**src/rtl/frame_pixel_reader.sv**
```systemverilog
// Streams image words from data memory onto the VGA RGB pins for a window inside
// the active area, with power-of-two upscaling and MEM_LAT+1 cycles of latency.
module frame_pixel_reader #(
    parameter int                H_ACTIVE   = 640,
    parameter int                V_ACTIVE   = 480,
    parameter int                IMG_W      = 256,
    parameter int                IMG_H      = 256,
    parameter int                X_OFF      = 64,
    parameter int                Y_OFF      = 0,
    parameter int                SCALE_LOG2 = 0,
    parameter int                ADDR_W     = 19,
    parameter logic [ADDR_W-1:0] BASE_ADDR  = '0,
    parameter int                MEM_LAT    = 1,
    parameter logic [7:0]        BG_VAL     = 8'h00
) (
    input  logic              clk,
    input  logic              rst_n,
    input  logic [9:0]        h_count,
    input  logic [9:0]        v_count,
    input  logic              mode,
    output logic [ADDR_W-1:0] mem_addr,
    output logic              mem_rd_en,
    input  logic [7:0]        mem_data,
    output logic [7:0]        R,
    output logic [7:0]        G,
    output logic [7:0]        B,
    output logic              pix_valid
);

    localparam int X_END = X_OFF + (IMG_W << SCALE_LOG2);
    localparam logic [31:0] X_LO   = 32'(X_OFF);
    localparam logic [31:0] X_HI   = 32'(X_END);
    localparam logic [31:0] Y_LO   = 32'(Y_OFF);
    localparam logic [31:0] Y_HI   = 32'(Y_OFF + (IMG_H << SCALE_LOG2));
    localparam logic [31:0] H_LIM  = 32'(H_ACTIVE);
    localparam logic [31:0] V_LIM  = 32'(V_ACTIVE);
    // Line end is the last column actually shown, so right-clipped windows still step rows.
    localparam logic [31:0] X_LAST = 32'(((X_END < H_ACTIVE) ? X_END : H_ACTIVE) - 1);
    localparam int SUB_W = (SCALE_LOG2 > 0) ? SCALE_LOG2 : 1;
    localparam logic [SUB_W-1:0]  SUB_MAX  = SUB_W'((1 << SCALE_LOG2) - 1);
    localparam logic [ADDR_W-1:0] ROW_STEP = ADDR_W'(IMG_W);

    logic [31:0] h_w, v_w;
    logic        active, in_win, vblank;

    logic [ADDR_W-1:0] addr_q, addr_d, line_base_q, line_base_d;
    logic [SUB_W-1:0]  col_sub_q, col_sub_d, row_sub_q, row_sub_d;
    logic              mode_lat_q, mode_lat_d;
    logic [MEM_LAT-1:0] win_pipe_q, act_pipe_q;
    logic [7:0]        r_q, r_d, g_q, g_d, b_q, b_d;
    logic              valid_q, valid_d;

    assign h_w    = {22'd0, h_count};
    assign v_w    = {22'd0, v_count};
    assign active = (h_w < H_LIM) && (v_w < V_LIM);
    assign in_win = active && (h_w >= X_LO) && (h_w < X_HI) && (v_w >= Y_LO) && (v_w < Y_HI);
    assign vblank = (v_w >= V_LIM);

    assign mem_rd_en = in_win && rst_n;
    assign mem_addr  = addr_q;
    assign R         = r_q;
    assign G         = g_q;
    assign B         = b_q;
    assign pix_valid = valid_q;

    always_comb begin
        addr_d      = addr_q;
        line_base_d = line_base_q;
        col_sub_d   = col_sub_q;
        row_sub_d   = row_sub_q;
        mode_lat_d  = mode_lat_q;
        if (vblank) begin
            addr_d      = BASE_ADDR;
            line_base_d = BASE_ADDR;
            col_sub_d   = '0;
            row_sub_d   = '0;
            mode_lat_d  = mode;
        end else if (in_win) begin
            if (h_w == X_LAST) begin
                col_sub_d = '0;
                if (row_sub_q == SUB_MAX) begin
                    line_base_d = line_base_q + ROW_STEP;
                    addr_d      = line_base_q + ROW_STEP;
                    row_sub_d   = '0;
                end else begin
                    row_sub_d = row_sub_q + 1'b1;
                    addr_d    = line_base_q;
                end
            end else if (col_sub_q == SUB_MAX) begin
                addr_d    = addr_q + 1'b1;
                col_sub_d = '0;
            end else begin
                col_sub_d = col_sub_q + 1'b1;
            end
        end
    end

    // Final pipeline stage lines up with mem_data for the fetch made MEM_LAT cycles earlier.
    always_comb begin
        r_d     = 8'h00;
        g_d     = 8'h00;
        b_d     = 8'h00;
        valid_d = 1'b0;
        if (win_pipe_q[MEM_LAT-1]) begin
            valid_d = 1'b1;
            if (mode_lat_q) begin
                r_d = {mem_data[7:5], mem_data[7:5], mem_data[7:6]};
                g_d = {mem_data[4:2], mem_data[4:2], mem_data[4:3]};
                b_d = {4{mem_data[1:0]}};
            end else begin
                r_d = mem_data;
                g_d = mem_data;
                b_d = mem_data;
            end
        end else if (act_pipe_q[MEM_LAT-1]) begin
            r_d = BG_VAL;
            g_d = BG_VAL;
            b_d = BG_VAL;
        end
    end

    always_ff @(posedge clk or negedge rst_n) begin
        if (!rst_n) begin
            addr_q      <= BASE_ADDR;
            line_base_q <= BASE_ADDR;
            col_sub_q   <= '0;
            row_sub_q   <= '0;
            mode_lat_q  <= 1'b0;
            win_pipe_q  <= '0;
            act_pipe_q  <= '0;
            r_q         <= 8'h00;
            g_q         <= 8'h00;
            b_q         <= 8'h00;
            valid_q     <= 1'b0;
        end else begin
            addr_q        <= addr_d;
            line_base_q   <= line_base_d;
            col_sub_q     <= col_sub_d;
            row_sub_q     <= row_sub_d;
            mode_lat_q    <= mode_lat_d;
            win_pipe_q[0] <= in_win;
            act_pipe_q[0] <= active;
            for (int i = 1; i < MEM_LAT; i++) begin
                win_pipe_q[i] <= win_pipe_q[i-1];
                act_pipe_q[i] <= act_pipe_q[i-1];
            end
            r_q     <= r_d;
            g_q     <= g_d;
            b_q     <= b_d;
            valid_q <= valid_d;
        end
    end

endmodule

```
**config.mk**
```make
export PLATFORM = ihp-sg13g2
export DESIGN_NAME = frame_pixel_reader
export DESIGN_NICKNAME = d
export VERILOG_FILES = /design/src/rtl/frame_pixel_reader.sv
export SDC_FILE = /design/constraint.sdc
export NUM_CORES = 1
export LEC_CHECK = 0
export BUFFER_PORTS_ARGS = -buffer_cell sg13g2_buf_2
export CORE_ASPECT_RATIO = 0.5
export CORE_MARGIN = 35
export CORE_UTILIZATION = 45
export DETAILED_ROUTE_END_ITERATION = 7
export PLACE_DENSITY = 0.7
export SKIP_LAST_GASP = 1
export SLEW_MARGIN = 20
export SYNTH_ARGS = -nofsm -noshare
export SYNTH_HDL_FRONTEND = slang
export SYNTH_SLANG_ARGS = --single-unit
```
**constraint.sdc**
```tcl
create_clock -name clk -period 1.6 [get_ports clk]
set_input_delay 0.08 -clock clk [delete_from_list [all_inputs] [get_ports clk]]
set_output_delay 0.08 -clock clk [all_outputs]
set_load 0.02 [all_outputs]
```
==> results.json, run 1 <==
{
  "die-area_sq_um": 32300,
  "wire_per_inst_um": 29.0,
  "synthDistinctLibCells": 30,
  "hold_viol_final": 0,
  "numCtsBuffers": 17,
  "p_total_mw": 4.17,
  "ios": 76,
  "num_rows": 19,
  "worst_pin_slew_ps": 349,
  "critPathLaunch": "mem_addr[11]",
  "setup_viol": 0,
  "place_area_sq_um": 5910,
  "p_sw_share_pct": 15.6,
  "grt_pass1_wl_um": 18300,
  "synth_seq_cells": 57,
  "dr_wl_metal3_um": 4660,
  "dpl.hpwl_um": 9190,
  "grt_pass1_vias": 2579,
  "drv_cap": 0,
  "syn-mean-instance-area_sq_um": 17.2,
  "io_buffers": 70,
  "grtUsageTotal_pct": 5.03,
  "area_delta_synth_final_pct": 32.8,
  "comb_power_share_pct": 3.5,
  "final_util_pct": 63.2,
  "synth_nets": 331,
  "power.density_nw_per_um2": 608,
  "synth.yosys.seq_area_share_pct": 54.0,
  "reg2reg_to": "mem_addr[14]",
  "syn-cell-area_sq_um": 5170,
  "route.detailed.drc": 0,
  "drv_fanout": 1,
  "gp_congestion": 0.523,
  "r2r_cells": 5,
  "fp.dieH_um": 146,
  "postCtsSetupBuffers": 0,
  "regToRegSetupSlack_ps": 240,
  "via_per_inst": 6.19,
  "antenna-diode-count": 0,
  "p_clk_share_pct": 49.5,
  "ir_drop_mv": 12.9,
  "final_max_slew_viol_count": 0,
  "coreArea_sq_um": 10900,
  "clk_pin_slew_ps": 30,
  "grt_max_degree": 17,
  "post-route-period-util_pct": 84.9,
  "maxSlewHeadroom_pct": 86.1,
  "outcome": "complete, but fails checks",
  "ys_warn_count": 1,
  "criticalPathCategory": "reg -> reg",
  "regToRegStartpoint": "mem_addr[11]",
  "ant_nets": 0,
  "metal2Wirelength_um": 7340,
  "intPower_mw": 3.52,
  "p_leak_nw": 304,
  "cts_hold_buffers": 10,
  "initial_core_util_pct": 47.6,
  "required_ps": 1770,
  "seq_power_share_pct": 47.0,
  "cts.sinks": 57,
  "clock_latency_ps": 290,
  "wl_metal4_um": 250,
  "overflow": 0,
  "violations": "max-fanout violations",
  "drive_gt1_share_pct": 23.2,
  "fin_nets": 448,
  "antenna_found_initial": 0,
  "clock_path_buffers": 2,
  "startpoint_type": "flop",
  "timing.fmax_ghz": 0.736,
  "tapCellCount": 0,
  "holdPathStages": 3,
  "drt_pre_antenna_iters": 4,
  "drt_wl_total_um": 12200,
  "drt_iter0_drc": 123,
  "tns_ps": 0,
  "worstPathMaxFanout": 6,
  "htree_num_levels": 4,
  "root_buffer": "buf_8",
  "vias": 2611,
  "final_area_sq_um": 6860,
  "cts_tree": "done",
  "fin_skew_ps": 6.89,
  "grt_setup_unrepaired": "false",
  "critPathArrivalTime_ps": 1530,
  "synthCells": 300,
  "finalWorstPathRequiredPeriod_ps": 1360,
  "worstSetupEndpointType": "flop",
  "p_sw_mw": 0.651,
  "crit_end": "mem_addr[14]",
  "post_cts_resized": 0,
  "fp.dieW_um": 222,
  "hold_class": "in -> reg"
}
stage by stage:
stage,setup slack (ps),hold slack (ps),instances
5_1_grt,152,47.7,422
3_3_place_gp,288,273,388
4_1_cts,270,33.8,422
6_report,241,35.1,422
3_5_place_dp,249,277,388
2_1_floorplan,297,177,300
cells by family after synthesis:
group / count (synthesis) / share of synthesized area (%)
multiplexers: 4 / 1.40
XOR/XNOR: 20 / 5.62
AO/OA/AOI/OAI: 61 / 11.4
AND/OR/NAND/NOR: 123 / 22.7
flip-flops: 57 / 54.0
buffers and inverters: 35 / 4.85
cell usage in the layout (no fill, tap or decap), types with 5 or more instances in the layout:
| master | synthesis | final |
|---|---|---|
| o21ai_1 | 41 | 41 |
| a22oi_1 | 6 | 6 |
| xnor2_1 | 12 | 12 |
| buf_1 | 7 | 29 |
| and4_1 | 5 | 5 |
| buf_16 | 0 | 16 |
| nor2_1 | 24 | 24 |
| dlygate4sd3_1 | 0 | 10 |
| nor3_1 | 19 | 19 |
| nand2_1 | 25 | 25 |
| nand4_1 | 13 | 13 |
| buf_2 | 5 | 74 |
| a21oi_1 | 9 | 9 |
| dfrbpq_1 | 57 | 57 |
| and2_1 | 9 | 9 |
| inv_1 | 19 | 26 |
| nand3_1 | 6 | 6 |
| xor2_1 | 8 | 8 |
flip-flops by register name, indices dropped and copies added, names as in the netlist:
| signal | flops |
|---|---|
| mem_addr | 19 |
| line_base_q | 11 |
| B | 8 |
| G | 8 |
| R | 8 |
| mode_lat_q | 1 |
| pix_valid | 1 |
| win_pipe_q | 1 |
per-layer routing:
metal	part of all wire (%)	global-route usage, %	vias up
Metal4	2.0	0	0
Metal3	38	6.86	51
Metal5	0	0	-
Metal1	-	-	1332
Metal2	60	14.0	1228
worst max-delay path: stages (launching register included):
cell and delay [ps]:
dfrbpq_1 240, nand4_1 340, nor4_1 360, nand2_1 120, a22oi_1 90, and2_1 100
area by class of cell:
type,count,area [sq um]
fillers,523,4000
clock buffers,17,749
inverters,20,111
multi-input cells,208,2120
flip-flops and latches,57,2790
clock inverters,7,38.1
repair buffers,113,1050
Yosys cell counts (all sizes together):
cell	number	share of area, %
nor2	24	3.4
a22oi	6	1.3
buf	15	2.7
nor4	8	2.5
xor2	8	2.2
mux2	4	1.4
and4	5	1.4
nand3	6	1.1
inv	20	2.1
a21o	1	0.25
and3	1	0.25
or2	4	0.74
or3	2	0.49
nor3	20	3.7
or4	3	0.84
a21oi	9	1.6
nand2	25	3.5
nand4	13	2.7
o21ai	41	7.2
xnor2	12	3.4
dfrbpq	57	54
a221oi	4	1.1
and2	9	1.6
nand2b	3	0.53
power by group through the flow:
stage	combinational, mW	clock [mW]	sequential, mW
after floorplan	0.0441	0	1.99
after global placement	0.126	0	1.98
after detailed placement	0.129	0	1.98
after CTS	0.146	2.09	1.96
after global routing	0.158	2.14	1.96
final	0.144	2.07	1.96
worst min path at each step:
stage | start | endpoint | slack [ps]
2_1_floorplan | rst_n | B[0] | 180
3_3_place_gp | mode | mode_lat_q | 270
3_5_place_dp | mode | mode_lat_q | 280
4_1_cts | v_count[9] | mem_addr[16] | 30
5_1_grt | v_count[9] | mem_addr[16] | 50
6_report | v_count[9] | mem_addr[16] | 40
No activity file was read; power rests on OpenSTA's default activity.
==> inputs of run 2 (changes only) <==
Settings changed: PLACE_DENSITY 0.7 to 0.73.
Clock period 1.6 ns to 1.1 ns, I/O delays scaled along.
==> run 2 against run 1 <==
The run ends with max-fanout violations, negative setup slack unresolved. Combinational power grew 53%. Core utilization grew 5.8 points. Clock skew grew 8.5 ps. Total power grew 49%. Non-clock buffer count grew 57. Critical path type unchanged. Critical endpoint is now mem_addr[18].
==> results.json, run 2 (synthesis gave the netlist of run 1 again) <==
{
  "fin_ws_ps": -69.9,
  "ios": 76,
  "post-route-period-util_pct": 106,
  "mostFrequentLayoutCells": "86 x buf_2, 77 x buf_1, 44 x dfrbpq_1",
  "largest_register_ffs": 19,
  "hold_viol_final": 0,
  "worst_pin_slew_ps": 217,
  "final_max_slew_viol_count": 0,
  "finalWorstPathRequiredPeriod_ps": 1170,
  "vias": 2985,
  "htree_num_levels": 4,
  "fin_nets": 505,
  "fp.dieH_um": 146,
  "coreArea_sq_um": 10900,
  "drv_cap": 0,
  "root_buffer": "buf_8",
  "drt_wl_total_um": 13600,
  "grt_max_degree": 17,
  "p_leak_nw": 273,
  "criticalPathCategory": "reg -> reg",
  "place_ws_ps": -56.4,
  "antenna-diode-count": 0,
  "final_common_cell": "buf_2",
  "wire_per_inst_um": 27.9,
  "dr_wl_metal3_um": 4940,
  "setup_viol": 5,
  "metal2Wirelength_um": 7880,
  "cts.sinks": 57,
  "critPathArrivalTime_ps": 1350,
  "required_ps": 1280,
  "drt_iter0_drc": 205,
  "drt_pre_antenna_iters": 4,
  "wl_metal4_um": 756,
  "ir_drop_mv": 12.4,
  "drive_gt1_share_pct": 28.1,
  "dpl.hpwl_um": 9840,
  "startpoint_type": "flop",
  "power.density_nw_per_um2": 830,
  "num_rows": 19,
  "maxSlewHeadroom_pct": 91.4,
  "die-area_sq_um": 32300,
  "drv_fanout": 1,
  "slowest_stage": "dfrbpq_1",
  "hold_class": "in -> reg",
  "clk_pin_slew_ps": 30,
  "final_util_pct": 68.9,
  "grt_pass1_wl_um": 19900,
  "io_buffers": 70,
  "timing.fmax_ghz": 0.855,
  "fp.dieW_um": 222,
  "via_per_inst": 6.13,
  "clock_latency_ps": 300,
  "initial_core_util_pct": 47.6,
  "overflow": 0,
  "worstPathMaxFanout": 3,
  "fin_skew_ps": 15.4,
  "violations": "max-fanout violations, negative setup slack",
  "ant_nets": 0,
  "numCtsBuffers": 17,
  "clock_path_buffers": 2,
  "antenna_found_initial": 0,
  "cts_tree": "done",
  "tapCellCount": 0,
  "grt_setup_unrepaired": "true",
  "crit_chain": "nand4_1 -> or4_1 -> a221oi_1 -> buf_2 -> nor4_2 -> or3_1",
  "slowest_delay_ps": 210,
  "outcome": "complete, but fails checks",
  "worstSetupEndpointType": "flop",
  "grt_pass1_vias": 2838,
  "gp_congestion": 0.518,
  "area_delta_synth_final_pct": 44.9,
  "route.detailed.drc": 0,
  "grtUsageTotal_pct": 5.43
}
run 2: routing by layer:
layer,vias to the layer above,part of all wire (%),global-route usage (%)
Metal1,1456,-,-
Metal2,1386,58,15.0
Metal3,139,36,7.43
Metal4,4,5.6,0.0793
Metal5,-,0.029,0
run 2: layout make-up:
class                      instances  area (sq um)
clock inverter                     7          38.1
fill                             489          3370
sequential                        57          2820
timing repair buffer             170          1530
clock buffer                      25           807
multi-input combinational        208          2190
inverter                          20           111
run 2: where the power goes:
| group | internal, mW | switching (mW) |
|---|---|---|
| Clock | 2.27 | 0.861 |
| Sequential | 2.85 | 0.0110 |
| Combinational | 0.0956 | 0.125 |
| Total | 5.21 | 0.997 |
run 2: final timing paths:
check | from | to | slack (ps) | cells past startpoint
worst max-delay path | line_base_q[11] | mem_addr[18] | -70 | 6
worst min-delay path | v_count[9] | mem_addr[1] | 190 | 5
worst max register to register | line_base_q[11] | mem_addr[18] | -70 | 6
worst min register to register | line_base_q[18] | line_base_q[18] | 350 | 2
max in group asynchronous | rst_n | G[6] | 310 | 4
min in group asynchronous | rst_n | R[2] | 340 | 2
run 2: critical path: cells and delay by family, from the launching register on:
family                 cells  cell delay, ps
buffers and inverters      1             130
DFF                        1             210
and+or+nand+nor            4             560
AOI/OAI and AO/OA          1             170
run 2: per-stage QoR:
step / instance area, sq um / hold slack [ps] / cells / total power [mW] / setup TNS (ps)
6_report: 7490 / 190 / 487 / 6.21 / -119
5_1_grt: 7490 / 172 / 487 / 6.37 / -906
4_1_cts: 7360 / 186 / 478 / 6.26 / -20.9
3_5_place_dp: 6290 / 247 / 429 / 3.08 / -325
3_3_place_gp: 6290 / 247 / 429 / 3.07 / -83.1
2_1_floorplan: 5230 / 152 / 300 / 2.96 / -711
run 2: repair_timing:
action                                  CTS  global route
hold buffers                             10             0
endpoints found under the setup margin    5            16
gates resized for setup                   5            10
endpoints found under the hold margin    24             0
setup buffers                             7             9
gates cloned                              0             0
pin swaps                                12            19
==> inputs of run 3 (changes only) <==
Settings changed: RECOVER_POWER set to 25, SETUP_SLACK_MARGIN set to 0.5.
==> run 3 against run 2 <==
The flow still finishes with violations (max-fanout violations, negative setup slack). Sequential share of layout area fell by 7.7 points. Cell count rose by 13%. Total power rose by 6.2%. Combinational power rose by 86%. First-iteration DRC count rose by 120%. Die area did not move. Clock skew rose by 2.6 ps. Via count rose by 38%. Hold slack improved by 18 ps. Critical endpoint unchanged.
==> results.json, run 3 (synthesis gave the netlist of run 1 again) <==
{
  "timing.hold.ws_ps": 208,
  "dr_wl_metal3_um": 9450,
  "final_area_sq_um": 9650,
  "tns_ps": -2200,
  "placed_cells": 424,
  "route.detailed.drc": 0,
  "die-area_sq_um": 32300,
  "antenna-diode-count": 0,
  "dpl.hpwl_um": 9930,
  "finalWorstPathRequiredPeriod_ps": 1330,
  "wl_metal4_um": 3640,
  "r2r_cells": 7,
  "drive_gt1_share_pct": 47.9,
  "slowest_stage": "dfrbpq_1",
  "drt_iter0_drc": 441,
  "fp.dieH_um": 146,
  "fp.dieW_um": 222,
  "metal2Wirelength_um": 11200,
  "slowest_delay_ps": 210,
  "seq_power_share_pct": 43.6,
  "critPathArrivalTime_ps": 1520,
  "cts.sinks": 57,
  "fin_skew_ps": 18.0,
  "final_max_slew_viol_count": 0,
  "startpoint_type": "flop",
  "worstSetupEndpointType": "flop",
  "p_total_mw": 6.60,
  "num_rows": 19,
  "p_leak_nw": 236,
  "worstPathMaxFanout": 2,
  "via_per_inst": 7.53,
  "wire_per_inst_um": 45.6,
  "power.density_nw_per_um2": 684,
  "reg2reg_to": "mem_addr[18]",
  "place_ws_ps": -23.0,
  "gp_congestion": 0.520,
  "grt_max_degree": 17,
  "coreArea_sq_um": 10900,
  "grt_pass1_wl_um": 27100,
  "vias": 4132,
  "intPower_mw": 5.34,
  "comb_power_share_pct": 6.2,
  "io_buffers": 70,
  "tapCellCount": 0,
  "drv_cap": 0,
  "clock_path_buffers": 2,
  "numCtsBuffers": 17,
  "instances_no_fill": 549,
  "crit_chain": "nand4_1 -> buf_1 -> or4_1 -> a221oi_1 -> buf_2 -> nor3_2 -> or3_1",
  "min_to": "mem_addr[12]",
  "outcome": "complete, but fails checks",
  "p_clk_share_pct": 50.1,
  "mostFrequentLayoutCells": "89 x buf_1, 83 x buf_8, 49 x dfrbpq_2",
  "clock_latency_ps": 310,
  "initial_core_util_pct": 47.6,
  "path_delay_family": "simple AND/OR/NAND/NOR gates",
  "hold_class": "in -> reg",
  "path_buf_inv": 2,
  "final_util_pct": 88.8,
  "htree_num_levels": 4,
  "setup_viol": 17,
  "post-route-period-util_pct": 121,
  "drv_fanout": 1,
  "hp-start": "v_count[9]",
  "fin_ws_ps": -230,
  "violations": "max-fanout violations, negative setup slack",
  "final_common_cell": "buf_1",
  "cts_tree": "done",
  "antenna_found_initial": 0,
  "grtUsageTotal_pct": 7.51,
  "timing.fmax_ghz": 0.752,
  "fin_nets": 567,
  "holdPathStages": 5,
  "grt_setup_unrepaired": "true",
  "drt_wl_total_um": 25000,
  "overflow": 0,
  "ir_drop_mv": 7.90,
  "grt_pass1_vias": 3439,
  "drt_pre_antenna_iters": 5,
  "criticalPathCategory": "reg -> reg",
  "p_sw_share_pct": 19.0,
  "top_layer": "Metal5",
  "regToRegStartpoint": "line_base_q[12]",
  "regToRegSetupSlack_ps": -230,
  "hold_viol_final": 0,
  "p_sw_mw": 1.25,
  "root_buffer": "buf_8",
  "required_ps": 1290,
  "ant_nets": 0,
  "largest_register_ffs": 19,
  "ios": 76,
  "clk_pin_slew_ps": 30,
  "maxSlewHeadroom_pct": 89.0,
  "place_area_sq_um": 6320,
  "area_delta_synth_final_pct": 86.7,
  "worst_pin_slew_ps": 277
}
-- run 3: layer usage --
metal,up-vias,track usage [%]
Metal5,-,0
Metal4,56,0.898
Metal3,500,9.94
Metal2,1988,20.3
Metal1,1588,-
-- run 3: worst reg2reg max path, stage delays in order (launching register included) --
cell and delay [ps]:
dfrbpq_1 210, nand4_1 210, buf_1 120, or4_1 170, a221oi_1 180, buf_2 130, nor3_2 30, or3_1 160
-- run 3: final cells by class --
cell class | count | area, sq um
Sequential cell | 57 | 2880
Clock inverter | 7 | 38.1
Multi-Input combinational cell | 208 | 2330
Inverter | 20 | 140
Fill cell | 189 | 1210
Clock buffer | 25 | 807
Timing Repair Buffer | 232 | 3450
-- run 3: worst max path at each step --
stage,to,startpoint,slack (ps),depth (start not counted)
after floorplan,mem_addr[12],mem_addr[6],-130,5
after global placement,mem_addr[17],mem_addr[7],-5,6
after detailed placement,mem_addr[17],line_base_q[13],-20,6
after global routing,mem_addr[9],mem_addr[0],-280,8
after CTS,mem_addr[17],mem_addr[3],0.8,6
final,mem_addr[18],line_base_q[12],-230,7
-- run 3: power groups by stage --
| stage | Sequential, mW | Clock [mW] | Combinational [mW] |
|---|---|---|---|
| detailed placement | 2.88 | 0 | 0.197 |
| global placement | 2.88 | 0 | 0.192 |
| CTS | 2.86 | 3.14 | 0.306 |
| finish | 2.88 | 3.31 | 0.410 |
| global route | 2.88 | 3.38 | 0.421 |
| floorplan | 2.90 | 0 | 0.0699 |
-- run 3: timing repair --
item,in CTS,in global routing
setup buffers,38,44
endpoints found under the hold margin,22,1
pin swaps,41,49
gates resized for setup,148,84
hold buffers,9,2
endpoints found under the setup margin,90,96
